===== config.mk =====
export PLATFORM = ihp-sg13g2
export DESIGN_NAME = game_collision_ctrl_flat
export DESIGN_NICKNAME = d
export VERILOG_FILES = /design/src/rtl/game_collision_ctrl_if.sv /design/src/rtl/game_collision_ctrl.sv /design/src/flat_wrapper.sv
export SDC_FILE = /design/constraint.sdc
export NUM_CORES = 1
export LEC_CHECK = 0
export BUFFER_PORTS_ARGS = -buffer_cell sg13g2_buf_4
export CORE_MARGIN = 22
export CORE_UTILIZATION = 45
export CTS_BUF_LIST = sg13g2_buf_2 sg13g2_buf_4 sg13g2_buf_8
export DETAILED_ROUTE_END_ITERATION = 8
export PLACE_DENSITY_LB_ADDON = 0.12
export SKIP_CTS_REPAIR_TIMING = 1
export SLEW_MARGIN = 40
export SYNTH_ARGS = -nofsm -noshare
export SYNTH_HDL_FRONTEND = slang
export SYNTH_SLANG_ARGS = --single-unit
export TNS_END_PERCENT = 5

===== constraint.sdc =====
create_clock -name clk -period 3.8 [get_ports clk]
set_input_delay 0.19 -clock clk [delete_from_list [all_inputs] [get_ports clk]]
set_output_delay 0.19 -clock clk [all_outputs]
set_load 0.02 [all_outputs]

===== src/rtl/game_collision_ctrl_if.sv =====
// Flappy run-control bus: scroller geometry in, run/halt handshake out.
// The master side drives the datapath inputs, the slave side is the controller.
interface game_collision_ctrl_if;
  logic       start_btn;
  logic       ack_btn;
  logic       move_tick;
  logic [9:0] pipe_L;
  logic [9:0] pipe_R;
  logic [9:0] gap_top;
  logic [9:0] gap_bot;
  logic [9:0] coin_L;
  logic [9:0] coin_R;
  logic [9:0] coin_Y;
  logic [9:0] bird_Y;
  logic       shift_coin;
  logic       Start;
  logic       Stop;
  logic       Ack;
  logic [3:0] Coins;
  logic       coin_visible;
  logic       q_idle;
  logic       q_run;
  logic       q_hit;
  logic       q_over;

  modport master (
    output start_btn, ack_btn, move_tick,
    output pipe_L, pipe_R, gap_top, gap_bot,
    output coin_L, coin_R, coin_Y, bird_Y,
    output shift_coin,
    input  Start, Stop, Ack, Coins, coin_visible,
    input  q_idle, q_run, q_hit, q_over
  );

  modport slave (
    input  start_btn, ack_btn, move_tick,
    input  pipe_L, pipe_R, gap_top, gap_bot,
    input  coin_L, coin_R, coin_Y, bird_Y,
    input  shift_coin,
    output Start, Stop, Ack, Coins, coin_visible,
    output q_idle, q_run, q_hit, q_over
  );
endinterface


===== src/rtl/game_collision_ctrl.sv =====
// Flappy run-control FSM: pipe/ground collision, Start/Stop/Ack
// to the pipe scroller, and coin pickup counting.
module game_collision_ctrl #(
  parameter int BIRD_X      = 200,
  parameter int BIRD_W      = 20,
  parameter int BIRD_H      = 16,
  parameter int COIN_H      = 20,
  parameter int GROUND_Y    = 460,
  parameter int HIT_CONFIRM = 2
) (
  input  logic clk,
  input  logic reset,
  game_collision_ctrl_if.slave bus
);

  localparam int CW = $clog2(HIT_CONFIRM + 1);
  localparam logic [CW-1:0] HC = CW'(HIT_CONFIRM);

  localparam logic [10:0] BX_L = 11'(BIRD_X);
  localparam logic [10:0] BX_R = 11'(BIRD_X + BIRD_W - 1);
  localparam logic [10:0] BH_M = 11'(BIRD_H - 1);
  localparam logic [10:0] CH_M = 11'(COIN_H - 1);
  localparam logic [10:0] GND  = 11'(GROUND_Y);

  typedef enum logic [1:0] {
    QIdle,
    QRun,
    QHit,
    QOver
  } state_t;

  state_t        state_q, state_d;
  logic          start_q, start_d;
  logic          stop_q, stop_d;
  logic          ack_q, ack_d;
  logic [3:0]    coins_q, coins_d;
  logic          taken_q, taken_d;
  logic [CW-1:0] cnt_q, cnt_d;

  // 11-bit geometry so bottom-edge sums never wrap
  logic [10:0] bird_t, bird_b;
  logic [10:0] coin_t, coin_b;
  logic        pipe_ov, ground_hit, coin_ov;

  assign bird_t = {1'b0, bus.bird_Y};
  assign bird_b = bird_t + BH_M;
  assign coin_t = {1'b0, bus.coin_Y};
  assign coin_b = coin_t + CH_M;

  assign pipe_ov = ({1'b0, bus.pipe_L} <= BX_R)
                && ({1'b0, bus.pipe_R} >= BX_L)
                && ((bird_t < {1'b0, bus.gap_top})
                 || (bird_b > {1'b0, bus.gap_bot}));

  assign ground_hit = bird_b >= GND;

  assign coin_ov = ({1'b0, bus.coin_L} <= BX_R)
                && ({1'b0, bus.coin_R} >= BX_L)
                && (coin_t <= bird_b)
                && (coin_b >= bird_t);

  always_comb begin
    state_d = state_q;
    start_d = 1'b0;
    stop_d  = stop_q;
    ack_d   = 1'b0;
    coins_d = coins_q;
    taken_d = taken_q;
    cnt_d   = cnt_q;
    unique case (state_q)
      QIdle: begin
        stop_d = 1'b0;
        if (bus.start_btn) begin
          start_d = 1'b1;
          coins_d = '0;
          taken_d = 1'b0;
          cnt_d   = '0;
          state_d = QRun;
        end
      end
      QRun: begin
        if (bus.move_tick) begin
          if (!pipe_ov)        cnt_d = '0;
          else if (cnt_q < HC) cnt_d = cnt_q + 1'b1;
        end
        if (coin_ov && !taken_q) begin
          taken_d = 1'b1;
          if (coins_q != 4'hF) coins_d = coins_q + 4'd1;
        end
        if (bus.shift_coin) taken_d = 1'b0;
        if (ground_hit || cnt_d == HC) begin
          stop_d  = 1'b1;
          state_d = QHit;
        end
      end
      QHit: begin
        stop_d  = 1'b1;
        state_d = QOver;
      end
      QOver: begin
        stop_d = 1'b1;
        if (bus.ack_btn) begin
          ack_d   = 1'b1;
          stop_d  = 1'b0;
          state_d = QIdle;
        end
      end
      default: state_d = QIdle;
    endcase
  end

  always_ff @(posedge clk or posedge reset) begin
    if (reset) begin
      state_q <= QIdle;
      start_q <= 1'b0;
      stop_q  <= 1'b0;
      ack_q   <= 1'b0;
      coins_q <= '0;
      taken_q <= 1'b0;
      cnt_q   <= '0;
    end else begin
      state_q <= state_d;
      start_q <= start_d;
      stop_q  <= stop_d;
      ack_q   <= ack_d;
      coins_q <= coins_d;
      taken_q <= taken_d;
      cnt_q   <= cnt_d;
    end
  end

  assign bus.Start        = start_q;
  assign bus.Stop         = stop_q;
  assign bus.Ack          = ack_q;
  assign bus.Coins        = coins_q;
  assign bus.coin_visible = ~taken_q;
  assign bus.q_idle       = (state_q == QIdle);
  assign bus.q_run        = (state_q == QRun);
  assign bus.q_hit        = (state_q == QHit);
  assign bus.q_over       = (state_q == QOver);

endmodule


===== src/flat_wrapper.sv =====
// flat-port wrapper written by rule: the top's interface ports become plain ports
module game_collision_ctrl_flat 
#(
  parameter int BIRD_X      = 200,
  parameter int BIRD_W      = 20,
  parameter int BIRD_H      = 16,
  parameter int COIN_H      = 20,
  parameter int GROUND_Y    = 460,
  parameter int HIT_CONFIRM = 2
)
  (clk, reset, bus_start_btn, bus_ack_btn, bus_move_tick, bus_pipe_L, bus_pipe_R, bus_gap_top, bus_gap_bot, bus_coin_L, bus_coin_R, bus_coin_Y, bus_bird_Y, bus_shift_coin, bus_Start, bus_Stop, bus_Ack, bus_Coins, bus_coin_visible, bus_q_idle, bus_q_run, bus_q_hit, bus_q_over);
  game_collision_ctrl_if bus_i ();
  input  logic clk;
  input  logic reset;
  input wire logic [$bits(bus_i.start_btn)-1:0] bus_start_btn;
  input wire logic [$bits(bus_i.ack_btn)-1:0] bus_ack_btn;
  input wire logic [$bits(bus_i.move_tick)-1:0] bus_move_tick;
  input wire logic [$bits(bus_i.pipe_L)-1:0] bus_pipe_L;
  input wire logic [$bits(bus_i.pipe_R)-1:0] bus_pipe_R;
  input wire logic [$bits(bus_i.gap_top)-1:0] bus_gap_top;
  input wire logic [$bits(bus_i.gap_bot)-1:0] bus_gap_bot;
  input wire logic [$bits(bus_i.coin_L)-1:0] bus_coin_L;
  input wire logic [$bits(bus_i.coin_R)-1:0] bus_coin_R;
  input wire logic [$bits(bus_i.coin_Y)-1:0] bus_coin_Y;
  input wire logic [$bits(bus_i.bird_Y)-1:0] bus_bird_Y;
  input wire logic [$bits(bus_i.shift_coin)-1:0] bus_shift_coin;
  output wire logic [$bits(bus_i.Start)-1:0] bus_Start;
  output wire logic [$bits(bus_i.Stop)-1:0] bus_Stop;
  output wire logic [$bits(bus_i.Ack)-1:0] bus_Ack;
  output wire logic [$bits(bus_i.Coins)-1:0] bus_Coins;
  output wire logic [$bits(bus_i.coin_visible)-1:0] bus_coin_visible;
  output wire logic [$bits(bus_i.q_idle)-1:0] bus_q_idle;
  output wire logic [$bits(bus_i.q_run)-1:0] bus_q_run;
  output wire logic [$bits(bus_i.q_hit)-1:0] bus_q_hit;
  output wire logic [$bits(bus_i.q_over)-1:0] bus_q_over;
  assign bus_i.start_btn = bus_start_btn;
  assign bus_i.ack_btn = bus_ack_btn;
  assign bus_i.move_tick = bus_move_tick;
  assign bus_i.pipe_L = bus_pipe_L;
  assign bus_i.pipe_R = bus_pipe_R;
  assign bus_i.gap_top = bus_gap_top;
  assign bus_i.gap_bot = bus_gap_bot;
  assign bus_i.coin_L = bus_coin_L;
  assign bus_i.coin_R = bus_coin_R;
  assign bus_i.coin_Y = bus_coin_Y;
  assign bus_i.bird_Y = bus_bird_Y;
  assign bus_i.shift_coin = bus_shift_coin;
  assign bus_Start = bus_i.Start;
  assign bus_Stop = bus_i.Stop;
  assign bus_Ack = bus_i.Ack;
  assign bus_Coins = bus_i.Coins;
  assign bus_coin_visible = bus_i.coin_visible;
  assign bus_q_idle = bus_i.q_idle;
  assign bus_q_run = bus_i.q_run;
  assign bus_q_hit = bus_i.q_hit;
  assign bus_q_over = bus_i.q_over;
  game_collision_ctrl #(.BIRD_X(BIRD_X), .BIRD_W(BIRD_W), .BIRD_H(BIRD_H), .COIN_H(COIN_H), .GROUND_Y(GROUND_Y), .HIT_CONFIRM(HIT_CONFIRM)) u_core (.clk(clk), .reset(reset), .bus(bus_i));
endmodule

# ---- Yosys cells after proc, flatten, opt, wreduce, memory -nomap -nowiden
# Index checks and enable logic that the tools add are counted.
dict set report word_totals {
  mem_count 0
  rom_bits 0
  out_inout_bits 12
  mem_bits_rw 0
  reg_bits 12
  in_bits 86
  wordCells 73
  latchBits 0
}
dict set report op_classes {
  add_sub_neg 4
  mux 25
  shifts 0
  n_div 0
  bitwise_logic 1
  n_mul 0
  magnitude_cmp 10
  reduce_logical 15
  eq_ne 11
}
# op count
set op_table {}
lappend op_table {{10-bit by 8-bit greater-or-equal comparator with 1-bit output, second input constant} 2}
lappend op_table {{10-bit by 8-bit less-or-equal comparator with 1-bit output, second input constant} 2}
lappend op_table {{2-bit two-way mux} 8}
lappend op_table {{4-bit two-way mux} 3}
lappend op_table {{10-bit by 4-bit adder with 11-bit output, second input constant} 1}
lappend op_table {{10-bit by 5-bit adder with 11-bit output, second input constant} 1}
lappend op_table {{11-bit by 10-bit greater-or-equal comparator with 1-bit output} 1}
lappend op_table {{11-bit by 9-bit greater-or-equal comparator with 1-bit output, second input constant} 1}
lappend op_table {{11-bit by 10-bit > comparator with 1-bit output} 1}
lappend op_table {{10-bit by 11-bit less-or-equal comparator with 1-bit output} 1}
lappend op_table {{10-bit < comparator} 1}
lappend op_table {{1-bit two-way mux} 9}
lappend op_table {{2-bit one-hot mux with 4 select lines} 1}
lappend op_table {{4-bit one-hot mux with 2 select lines} 1}
lappend op_table {{2-bit == test, second input constant} 3}
lappend op_table {{1-bit logical AND} 6}
lappend op_table {{2-bit by 1-bit inequality test with 1-bit output, second input constant} 3}
lappend op_table {{3-bit AND reduction} 2}
lappend op_table {{4-bit by 1-bit adder with 4-bit output, second input constant} 1}
lappend op_table {{2-bit inequality test, second input constant} 2}
lappend op_table {{4-bit inequality test, second input constant} 1}
lappend op_table {{1-bit one-hot mux with 4 select lines} 1}
lappend op_table {{2-bit one-hot mux with 2 select lines} 1}
lappend op_table {{4-bit AND reduction} 1}
lappend op_table {{11 further kinds} 12}

# ---- Longest topological paths before layout
dict set report logic_depth {
  ltp_word 11
  depth_mapped 10
  depth_no_buf 8
}

# ---- Worst setup path after synthesis
# OpenSTA, ideal clock, no wires.
dict set report synth_path {
  kind {input -> register}
  start {in bus_bird_Y[3]}
  end {reg u_core.coins_q[0] (netlist: u_core.bus.Coins[0])}
  path_buffers 2
  arrival_time_ns 1.522
  stages 10
  slack_ns 2.156
  path_cell_list {buf_4 or4_2 buf_4 nand2_1 a21oi_1 nor4_1 o21ai_1 a221oi_1 and3_1 mux2_1}
}
dict set report synth_between {
  elab_chain_cells 7
  word_cells_on_any_way 8
}
# item line
set synth_rtl {}
lappend synth_rtl {{start, declared} flat_wrapper.sv:25} ;# input wire logic [$bits(bus_i.bird_Y)-1:0] bus_bird_Y;
lappend synth_rtl {{10-bit by 4-bit adder with 11-bit output} game_collision_ctrl.sv:46} ;# assign bird_b = bird_t + BH_M;
lappend synth_rtl {{10-bit by 11-bit less-or-equal comparator with 1-bit output} game_collision_ctrl.sv:59} ;# && (coin_t <= bird_b)
lappend synth_rtl {{1-bit logical AND} game_collision_ctrl.sv:59}
lappend synth_rtl {{1-bit logical AND (*)} game_collision_ctrl.sv:60} ;# && (coin_b >= bird_t);
lappend synth_rtl {{1-bit logical AND (*)} game_collision_ctrl.sv:86} ;# if (coin_ov && !taken_q) begin
lappend synth_rtl {{2-bit by 1-bit inequality test with 1-bit output (no line) (*)} -}
lappend synth_rtl {{4-bit AND reduction (no line) (*)} -}
lappend synth_rtl {{end signal, assigned} game_collision_ctrl.sv:126} ;# coins_q <= coins_d;
lappend synth_rtl {{end, declared} game_collision_ctrl.sv:36} ;# logic [3:0] coins_q, coins_d;
# Every way passes the cells marked *; elsewhere a longest branch is shown, timed or not.
# A chain may end at the register's enable or synchronous reset.

# ---- Worst setup path in the final report
dict set report layout_path {
  start {in bus_bird_Y[2]}
  end {reg u_core.coins_q[0] (netlist: u_core.bus.Coins[0])}
}
# Same word-level chain as after synthesis.

==> results.yml <==
power:
  power.density_nw_per_um2: 117
  peakVddDrop_uv: 2870
  p_leak_uw: 0.234
  power_uw: 598
setup_path:
  arrival_ns: 2.13
  crit_required_ns: 3.86
  start_kind: "input port"
  r2r_cells: 8
  r2r-end: "u_core.bus.Coins[0]$_DFFE_PP0P_"
  cp_max_fo: 8
  worst_setup_path_end_kind: "register"
  r2r_slack_ns: 2.15
  crit_start: "bus_bird_Y[2]"
  crit_type: "input port to register"
  reg2reg_from: "u_core.state_q[0]$_DFFE_PP0P_"
cts:
  cts_sinks: 12
  numCtsBuffers: 3
  cts_max_level: 1
  root_buffer: "buf_4"
  cts_buffer_depth: 2
  clkLatencyLatePin_ns: 0.17
  cts_tree: "done"
  cts.clk_slew.worst_paths_ns: 0.04
grt:
  grt-ovfl-total: 0
  gr-usage-all-layers_pct: 7.88
  grt_pass1_wl_um: 16900
  antenna_found_initial: 0
  grt_max_degree: 9
  grt_pass1_vias: 2773
synth:
  synth.cell_area_um2: 3870
  synth_compound_area_share_pct: 29.2
  syn-instance-count: 359
  syn_avg_cell_area_um2: 10.8
  post_synth_num_cell_types: 31
  muxShareOfSynthArea_pct: 2.81
  seq_area_frac_synth_pct: 15.2
  ys_warn_count: 1
  synthSimpleGateAreaFrac_pct: 41.8
  synth_comb_area_leader: "simple AND/OR/NAND/NOR gates"
  syn_nets: 445
  ys_seq_elements: 12
  synthXorXnorAreaFrac_pct: 1.88
floorplan:
  rows: 24
  start_util_pct: 46.0
  fp.dieW_um: 137
  ios: 98
  die_area_um2: 18700
  core_um2: 8400
  n_tap_cell: 0
  die_h_um: 137
timing:
  rsz0062_at_grt: "false"
  final.period_utilization_pct: 54.6
  tightest_slew_ns: 0.444
  fin_crit_ns: 2.07
  final.setup_skew_ns: 0.00298
  max_freq_ghz: 0.482
  final_max_slew_viol_count: 0
  hold_viol: 0
  tns_ns: 0
  setup_violations: 0
  hold_ws_ns: 0.173
  drv_fanout: 0
  relSlewSlack_pct: 82.3
placement:
  port_buffers: 87
  dp_hpwl_um: 9200
  placed_cells: 448
  gp_congestion: 0.574
hold_path:
  hold_path_end: "u_core.taken_q$_DFFE_PP0P_"
  worstHoldStart: "bus_shift_coin"
  hold_path_class: "input port to register"
  min_path_cells: 2
detailed_routing:
  routedWlPerCell_um: 23.7
  drc_errors: 0
  vias_per_cell: 6.04
  metal2_length_um: 5460
  drt_iter0_drc: 184
  dr.pass1.iters: 4
  dr_wl_metal4_um: 196
  final_antenna_net_count: 0
  detailroute.via_count: 2726
  drt_wl_total_um: 10700
  metal3_length_um: 5040
cells_and_area:
  fin_cells: 451
  area_growth_pct: 32.4
  seq_area_um2: 588
  fill_cells: 495
  drive_above_1_share_pct: 20.4
  multiInputGateArea_um2: 2930
  n_antenna_cell: 0
  nets: 539
run:
  cap_violations: 0
status:
  outcome: "finished, final reports clean"
## cells by family (layout without fill, tap and decap cells)
logic type / count (synthesis) / after routing
simple gates: 181 / 181
buf+inv: 47 / 139
xor+xnor: 5 / 5
mux: 6 / 6
flops: 12 / 12
compound gates: 108 / 108
## registers in the layout, indices dropped and copies added (netlist names)
signal / flops
u_core.state_q: 2
u_core.bus.Start: 1
u_core.bus.Ack: 1
u_core.bus.Stop: 1
u_core.taken_q: 1
u_core.bus.Coins: 4
u_core.cnt_q: 2
## how the worst max path moves through the flow
stage | end | slack, ns | cells after the start
final | u_core.bus.Coins[0]$_DFFE_PP0P_ | 1.73 | 10
after global routing | u_core.bus.Coins[0]$_DFFE_PP0P_ | 1.61 | 10
after CTS | u_core.bus.Coins[0]$_DFFE_PP0P_ | 1.77 | 10
after detailed placement | u_core.bus.Coins[0]$_DFFE_PP0P_ | 1.63 | 10
after global placement | u_core.bus.Coins[2]$_DFFE_PP0P_ | 1.65 | 10
after floorplan | u_core.bus.Coins[0]$_DFFE_PP0P_ | 2.16 | 10
## where the power goes
part           switching (µW)  total [µW]  internal, µW
Combinational             157         302           145
Clock                    26.0        55.2          29.0
Sequential               21.9         241           219
Total                     204         598           393
## Yosys cell counts
library cell  number  area [µm²]
or2_1              6        54.4
nor4_2             1        21.8
nand2_1           43         312
xor2_1             2        29.0
inv_1             31         169
a21oi_1           23         209
nand3_1           14         127
a221oi_1          19         276
mux2_1             6         109
a21o_1             9         114
nor3_1            13         118
or3_1              3        38.1
nor4_1             4        43.5
or4_1              2        29.0
and2_1            10        90.7
and3_1             4        50.8
xnor2_1            3        43.5
nor2_1            30         218
and4_1             5        72.6
nand4_1            6        65.3
o21ai_1           48         435
nand2b_1          23         209
nor2b_1           14         127
buf_4              4        58.1
nand3b_1           2        25.4
buf_1              8        58.1
or4_2              1        16.3
dfrbpq_1          12         588
buf_2              2        18.1
a22oi_1            9        97.6
buf_8              2        47.2
## critical path: stages
cell and delay, ns:
buf_4 0.07, buf_1 0.14, nor3_1 0.36, xnor2_1 0.19, nor4_1 0.08, nor4_1 0.22
o21ai_1 0.14, a221oi_1 0.34, and3_1 0.23, mux2_1 0.17
## cell type report
cell class                      instances  share of cell area, %
Clock buffer                            3                  0.850
Inverter                               31                   3.29
Multi-Input combinational cell        300                   57.2
Sequential cell                        12                   11.5
Timing Repair Buffer                  105                   27.2
## stage by stage
step	setup WS (ns)	cell area (µm²)	util, %
final	1.73	5130	61.0
after global placement	1.65	5080	60.5
after floorplan	2.16	3870	-
after detailed placement	1.63	5080	60.5
after global routing	1.61	5130	61.0
after CTS	1.77	5130	61.0
## cell usage in the layout, fill, tap and decap left out, drive strengths merged
cell and instances:
a21o 9, a21oi 23, a221oi 19, a22oi 9, and2 10, and3 4
and4 5, buf 108, dfrbpq 12, inv 31, mux2 6, nand2 43
nand2b 23, nand3 14, nand3b 2, nand4 6, nor2 30, nor2b 14
nor3 13, nor4 5, o21ai 48, or2 6, or3 3, or4 3
xnor2 3, xor2 2
## layer usage
layer / share of wire [%] / global-route usage [%] / vias up
Metal1: - / - / 1475
Metal4: 1.8 / 0 / 0
Metal3: 47 / 13.1 / 47
Metal5: 0 / 0 / -
Metal2: 51 / 19.1 / 1204
(Power assumes the default switching activity.)
